### config.mk
export PLATFORM = ihp-sg13g2
export DESIGN_NAME = pipe_hold_ctrl
export DESIGN_NICKNAME = d
export VERILOG_FILES = /design/src/rtl/pipe_hold_ctrl_pkg.sv /design/src/rtl/pipe_hold_ctrl_watchdog.sv /design/src/rtl/pipe_hold_ctrl.sv
export SDC_FILE = /design/constraint.sdc
export NUM_CORES = 1
export LEC_CHECK = 0
export BUFFER_PORTS_ARGS = -buffer_cell sg13g2_buf_4
export CAP_MARGIN = 40
export CORE_UTILIZATION = 35
export CTS_BUF_LIST = sg13g2_buf_8
export CTS_CLUSTER_SIZE = 6
export DETAILED_ROUTE_END_ITERATION = 10
export HOLD_SLACK_MARGIN = 0.02
export PLACE_DENSITY = 0.71
export SYNTH_ARGS = -nofsm -noshare
export SYNTH_HDL_FRONTEND = slang
export SYNTH_HIERARCHICAL = 1
export SYNTH_SLANG_ARGS = --single-unit
export TNS_END_PERCENT = 100
### constraint.sdc
create_clock -name clk_i -period 1.3 [get_ports clk_i]
set_input_delay 0.26 -clock clk_i [delete_from_list [all_inputs] [get_ports clk_i]]
set_output_delay 0.26 -clock clk_i [all_outputs]
set_load 0.005 [all_outputs]
### src/rtl/pipe_hold_ctrl_pkg.sv
// Shared types for the pipeline hold/flush controller:
// hold level codes, controller states and small helpers.
package pipe_hold_ctrl_pkg;

  localparam int HOLD_W      = 2;
  localparam int INST_ADDR_W = 32;

  typedef logic [HOLD_W-1:0] hold_t;

  localparam hold_t HOLD_NONE  = 2'd0;
  localparam hold_t HOLD_PC    = 2'd1;
  localparam hold_t HOLD_IF_ID = 2'd2;
  localparam hold_t HOLD_ID_EX = 2'd3;

  typedef enum logic [2:0] {
    IDLE,
    FLUSH,
    DIV_WAIT,
    BUS_WAIT,
    IRQ
  } ctrl_state_e;

  function automatic hold_t hold_max(
    input hold_t a,
    input hold_t b
  );
    return (a > b) ? a : b;
  endfunction

  function automatic hold_t state_level(
    input ctrl_state_e s
  );
    case (s)
      IDLE:     return HOLD_NONE;
      BUS_WAIT: return HOLD_IF_ID;
      default:  return HOLD_ID_EX;
    endcase
  endfunction

endpackage

### src/rtl/pipe_hold_ctrl_watchdog.sv
// Fetch-bus stall watchdog: saturating count step,
// timeout strobe and the edge-arm flag for re-entry.
module pipe_hold_ctrl_watchdog #(
  parameter int BUS_TIMEOUT = 256,
  parameter int CNT_W       = 8
) (
  input  logic             clk_i,
  input  logic             rst_n_i,
  input  logic             wait_i,
  input  logic             bus_stall_i,
  input  logic [CNT_W-1:0] cnt_i,
  output logic             fire_o,
  output logic             armed_o,
  output logic [CNT_W-1:0] cnt_inc_o
);

  localparam logic [CNT_W-1:0] LAST = CNT_W'(BUS_TIMEOUT - 1);

  logic armed_d;
  logic armed_q;

  // Timeout strobe, saturating increment and arm flag update.
  always_comb begin
    fire_o    = wait_i & bus_stall_i & (cnt_i == LAST);
    cnt_inc_o = (cnt_i == '1) ? cnt_i : cnt_i + CNT_W'(1);
    armed_d   = armed_q;
    if (!bus_stall_i) begin
      armed_d = 1'b1;
    end else if (fire_o) begin
      armed_d = 1'b0;
    end
  end

  // Arm flag register; a stall that timed out must drop first.
  always_ff @(posedge clk_i or negedge rst_n_i) begin
    if (!rst_n_i) begin
      armed_q <= 1'b1;
    end else begin
      armed_q <= armed_d;
    end
  end

  assign armed_o = armed_q;

endmodule

### src/rtl/pipe_hold_ctrl.sv
// Pipeline hold/flush arbiter: merges stall and flush
// requests into one hold level and drives the PC redirect.
module pipe_hold_ctrl
  import pipe_hold_ctrl_pkg::*;
#(
  parameter int FLUSH_CYCLES = 1,
  parameter int BUS_TIMEOUT  = 256,
  parameter int CNT_W        = 8
) (
  input  logic                   clk_i,
  input  logic                   rst_n_i,
  input  logic                   jump_req_i,
  input  logic [INST_ADDR_W-1:0] jump_addr_i,
  input  logic                   int_jump_i,
  input  logic [INST_ADDR_W-1:0] int_addr_i,
  input  logic                   irq_hold_i,
  input  logic                   div_start_i,
  input  logic                   div_busy_i,
  input  logic                   bus_stall_i,
  input  logic                   load_use_i,
  output hold_t                  hold_flag_o,
  output logic                   jump_flag_o,
  output logic [INST_ADDR_W-1:0] jump_addr_o,
  output logic                   stall_timeout_o
);

  localparam logic [CNT_W-1:0] FLUSH_LOAD = CNT_W'(FLUSH_CYCLES - 1);

  ctrl_state_e      state_q;
  ctrl_state_e      state_d;
  logic [CNT_W-1:0] cnt_q;
  logic [CNT_W-1:0] cnt_d;
  logic [CNT_W-1:0] cnt_inc;
  logic             fire;
  logic             armed;
  logic             from_idle;
  logic             bus_req;
  hold_t            req_lvl;
  hold_t            st_lvl;

  pipe_hold_ctrl_watchdog #(
    .BUS_TIMEOUT (BUS_TIMEOUT),
    .CNT_W       (CNT_W)
  ) u_wdog (
    .clk_i       (clk_i),
    .rst_n_i     (rst_n_i),
    .wait_i      (state_q == BUS_WAIT),
    .bus_stall_i (bus_stall_i),
    .cnt_i       (cnt_q),
    .fire_o      (fire),
    .armed_o     (armed),
    .cnt_inc_o   (cnt_inc)
  );

  // Next state and shared counter; IRQ exit reuses IDLE entry.
  always_comb begin
    state_d   = state_q;
    cnt_d     = cnt_q;
    from_idle = (state_q == IDLE) |
                ((state_q == IRQ) & ~irq_hold_i);
    if (from_idle) begin
      state_d = IDLE;
      cnt_d   = '0;
      if (irq_hold_i) begin
        state_d = IRQ;
      end else if (int_jump_i | jump_req_i) begin
        if (FLUSH_CYCLES > 1) begin
          state_d = FLUSH;
          cnt_d   = FLUSH_LOAD;
        end
      end else if (div_start_i) begin
        state_d = DIV_WAIT;
      end else if (bus_stall_i & armed) begin
        state_d = BUS_WAIT;
      end
    end else begin
      unique case (state_q)
        FLUSH: begin
          if (int_jump_i) begin
            cnt_d = FLUSH_LOAD;
          end else if (cnt_q <= CNT_W'(1)) begin
            state_d = IDLE;
            cnt_d   = '0;
          end else begin
            cnt_d = cnt_q - CNT_W'(1);
          end
        end
        DIV_WAIT: begin
          if (!div_busy_i) begin
            state_d = IDLE;
          end
        end
        BUS_WAIT: begin
          if (!bus_stall_i || fire) begin
            state_d = IDLE;
            cnt_d   = '0;
          end else begin
            cnt_d = cnt_inc;
          end
        end
        IRQ:     state_d = IRQ;
        default: state_d = IDLE;
      endcase
    end
  end

  // State and counter registers.
  always_ff @(posedge clk_i or negedge rst_n_i) begin
    if (!rst_n_i) begin
      state_q <= IDLE;
      cnt_q   <= '0;
    end else begin
      state_q <= state_d;
      cnt_q   <= cnt_d;
    end
  end

  // Hold level merge and redirect mux, forced quiet in reset.
  always_comb begin
    bus_req = bus_stall_i & armed & ~fire;
    req_lvl = HOLD_NONE;
    if (int_jump_i | jump_req_i | irq_hold_i |
        div_start_i | load_use_i) begin
      req_lvl = HOLD_ID_EX;
    end else if (bus_req) begin
      req_lvl = HOLD_IF_ID;
    end
    st_lvl = fire ? HOLD_NONE : state_level(state_q);
    hold_flag_o     = hold_max(st_lvl, req_lvl);
    jump_flag_o     = int_jump_i |
                      (jump_req_i & (state_q == IDLE));
    jump_addr_o     = '0;
    if (int_jump_i) begin
      jump_addr_o = int_addr_i;
    end else if (jump_req_i) begin
      jump_addr_o = jump_addr_i;
    end
    stall_timeout_o = fire;
    if (!rst_n_i) begin
      hold_flag_o     = HOLD_NONE;
      jump_flag_o     = 1'b0;
      jump_addr_o     = '0;
      stall_timeout_o = 1'b0;
    end
  end

endmodule
==> summary.md <==
| Metric | Value |
|---|---|
| Tap cells | `0` |
| Main synth FF type | `dfrbpq_1` |
| Syn nets | `265` |
| Max-cap violations | `0` |
| Post-synth top area share | `25.8%` |
| Crit. End Element | `output port` |
| Setup slack, reg-to-reg | `0 ns` |
| Post-DR wirelength/cell | `27.7 um` |
| DR pass1 iterations | `4` |
| Final Power | `0.00121 W` |
| Synthesized area per cell | `11.9 sq um` |
| Capturing point of the worst reg2reg path | `cnt_q[1]` |
| Seq/Total Area, Yosys | `25.8%` |
| Worst setup SP type | `flip-flop` |
| Layout Nets | `408` |
| Failing checks | `setup timing` |
| Highest Signal Layer | `Metal4` |
| Clock Tree Buf Depth | `2` |
| Final core occ | `a little over two thirds` |
| Worst r2r src | `cnt_q[0]` |
| CP endpoint | `hold_flag_o[0]` |
| CTS tree | `built` |
| CP max FO | `4` |
| Place WS | `0.0349 ns` |
| Data required time of the critical path | `1.04 ns` |
| Min Tclk post-route | `1.35 ns` |
| IO Pins | `109` |
| Critical path arrival | `1.09 ns` |
| Combinational power share | `a little over a third` |
| Wire length on Metal3 | `4.53 mm` |
| Sequential power share | `43.5%` |
| Starting density of the core | `37.6%` |
| Max-fanout violation count | `0` |
| Internal power | `0.000932 W` |
| Worst-Margin Slew | `around 0.27 ns` |
| Cells on worst reg2reg path | `9` |
| Synth Cell Area | `approximately 2300 sq um` |
| Final HPWL DP | `~7.7 mm` |
| GPL Wtd Cong | `0.645` |
| RSZ-0062 raised after global routing | `yes` |
| Synth-to-layout area growth | `84.7%` |
| Area leader, netlist | `dfrbpq_1` |
| Core Area | `6060 sq um` |
| Final setup vio count | `3` |
| Synth area leaders | `dfrbpq_1, a22oi_1, nor2_1` |
| Clock Latency Late Sink | `0.13 ns` |
| DRC errors left | `0` |
| Non-filler cells, final | `333` |
| Number of diodes | `0` |
| Chip Height | `116 um` |
| Final worst slack | `-0.0500 ns` |
| Static Leak | `155 nW` |
| Hold-fix buffers at CTS | `0` |
| IO Port Bufs | `approximately 110` |
| Row count | `20` |
| Fin Setup TNS | `-0.0907 ns` |
| Die Area | `13400 sq um` |
| Metal2 WL | `around 4.4 mm` |
| H-Tree Depth | `1` |
| Final hold vios | `0` |
| Clock Sink Count | `12` |
| Vias | `1958` |
| Outcome | `finished, violations left` |
| Period utilization | `104%` |
| Total Wirelength | `9.22 mm` |
| Placed Cells incl. Taps | `321` |
| Layout cell share with drive strength beyond 1 | `a little over 40%` |
| 1st-iter DRT viols | `75` |
| CTS Buf Count | `3` |
| Routed length on Metal4 | `297 um` |
| Fillcell total | `approximately 300` |
| Clock power share | `21.6%` |
| Netlist cell types | `30` |
| Seq cells post-synth | `12` |
| P per Cell Area | `288 nW/um^2` |
| Slew margin rel. | `89.3%` |
| GRT Residual Overflow | `0` |
| Sw Ratio | `23.2%` |
| VDD IR max | `roughly 1.4 mV` |
| Hold Crit Class | `in2reg` |
| Setup Crit Path Kind | `reg2out` |
| Via-per-instance ratio | `just under 6` |
| Synth warn | `4` |
| Worst Setup SP | `cnt_q[0]` |
| Cell count after synthesis | `192` |
| Detail Route Antenna Nets | `0` |
| Largest net degree at the start of global routing | `9` |
| Die Wd | `116 um` |
| Number of global-route vias before repair | `1951` |
| Clock slew seen by the registers of the worst setup and hold paths | `around 0.030 ns` |
| Initial antenna violation count | `0` |
| Clk Tree Root Cell | `buf_8` |
| First-pass GRT wire length | `13.5 mm` |
| Switch Pwr | `0.000282 W` |
| Gr usage total | `9.08%` |
| Max Clock Freq | `741 MHz` |
| Slew Viols, Final | `0` |
| Layout Skew | `0.000741 ns` |
==> placed cells by master, fill, tap and decap left out, types with 4 or more instances in the layout <==
master / synthesis / routed
nor2_1: 41 / 40
buf_4: 1 / 107
nand3_1: 7 / 7
a21oi_1: 8 / 4
buf_1: 6 / 35
nor3_1: 4 / 4
nand4_1: 4 / 4
xnor2_1: 4 / 4
o21ai_1: 12 / 12
dfrbpq_1: 12 / 9
nand2_1: 15 / 13
buf_2: 4 / 4
nand2b_1: 4 / 4
a21oi_2: 0 / 4
inv_1: 7 / 7
buf_8: 1 / 7
a22oi_1: 39 / 39
==> cells in the mapped netlist, types with 3 or more instances <==
cell type and n:
a22oi_1 39, nor4_1 3, buf_2 4, nor2_1 41, and2_1 3, nor2b_1 4
nand4_1 4, nand3_1 7, nor3_1 4, inv_1 7, buf_1 6, dfrbpq_1 12
nand2_1 15, xnor2_1 4, nand2b_1 4, o21ai_1 12, a21oi_1 8
==> worst min-delay path by stage <==
stage,from,to,cells past startpoint
floorplan,u_wdog/armed_o,u_wdog/armed_o,2
global placement,u_wdog/armed_o,u_wdog/armed_o,2
detailed placement,u_wdog/armed_o,u_wdog/armed_o,2
CTS,irq_hold_i,state_q[2],2
global route,irq_hold_i,state_q[2],2
finish,irq_hold_i,state_q[2],2
==> critical path: stages, from the launching register on <==
cell	delay [ns]
dfrbpq_2	0.18
and4_2	0.19
nand4_1	0.18
nor2_2	0.13
or3_1	0.12
a21oi_2	0.07
buf_8	0.09
==> repair_timing <==
item                                    CTS  global route
pin swaps                                 3            11
endpoints found under the setup margin    3            20
setup buffers                             4             6
hold endpoints to repair                  0             0
gates resized for setup                   6             8
==> metal layers <==
layer   vias to the layer above  track usage (%)
Metal1                      992                -
Metal2                      904             21.4
Metal3                       62             15.6
Metal4                        0                0
Metal5                        -                0
==> state kept, by name (all words and copies together), names as in the netlist <==
register / flops
state_q: 3
u_wdog/armed_o: 1
cnt_q: 8
==> power groups by stage <==
stage	registers (W)	logic, W	clock network [W]
5_1_grt	0.000530	0.000455	0.000286
3_3_place_gp	0.000532	0.000404	0
2_1_floorplan	0.000537	0.000155	0
4_1_cts	0.000528	0.000415	0.000267
3_5_place_dp	0.000532	0.000408	0
6_report	0.000529	0.000423	0.000263
==> metrics by stage <==
stage / area (sq um) / hold WS, ns
6_report: 4210 / 0.291
5_1_grt: 4210 / 0.285
4_1_cts: 4140 / 0.286
3_5_place_dp: 4010 / 0.285
3_3_place_gp: 4010 / 0.279
2_1_floorplan: 2280 / 0.262
==> layout make-up <==
| cell class | count | area (sq um) | area share (%) |
|---|---|---|---|
| Clock buffer | 3 | 70.8 | 1.68 |
| Inverter | 8 | 45.4 | 1.08 |
| Timing Repair Buffer | 150 | 1940 | 46.0 |
| Sequential cell | 12 | 593 | 14.1 |
| Multi-Input combinational cell | 160 | 1570 | 37.2 |
==> logic make-up after synthesis <==
family / count (synthesis) / synth area share [%]
flip-flops: 12 / 25.8
buffers and inverters: 20 / 7.16
AND/OR/NAND/NOR: 94 / 35.8
multiplexers: 2 / 1.59
AO/OA/AOI/OAI: 60 / 27.1
XOR/XNOR: 4 / 2.55
Note: power is estimated with default switching activity, not from simulation.
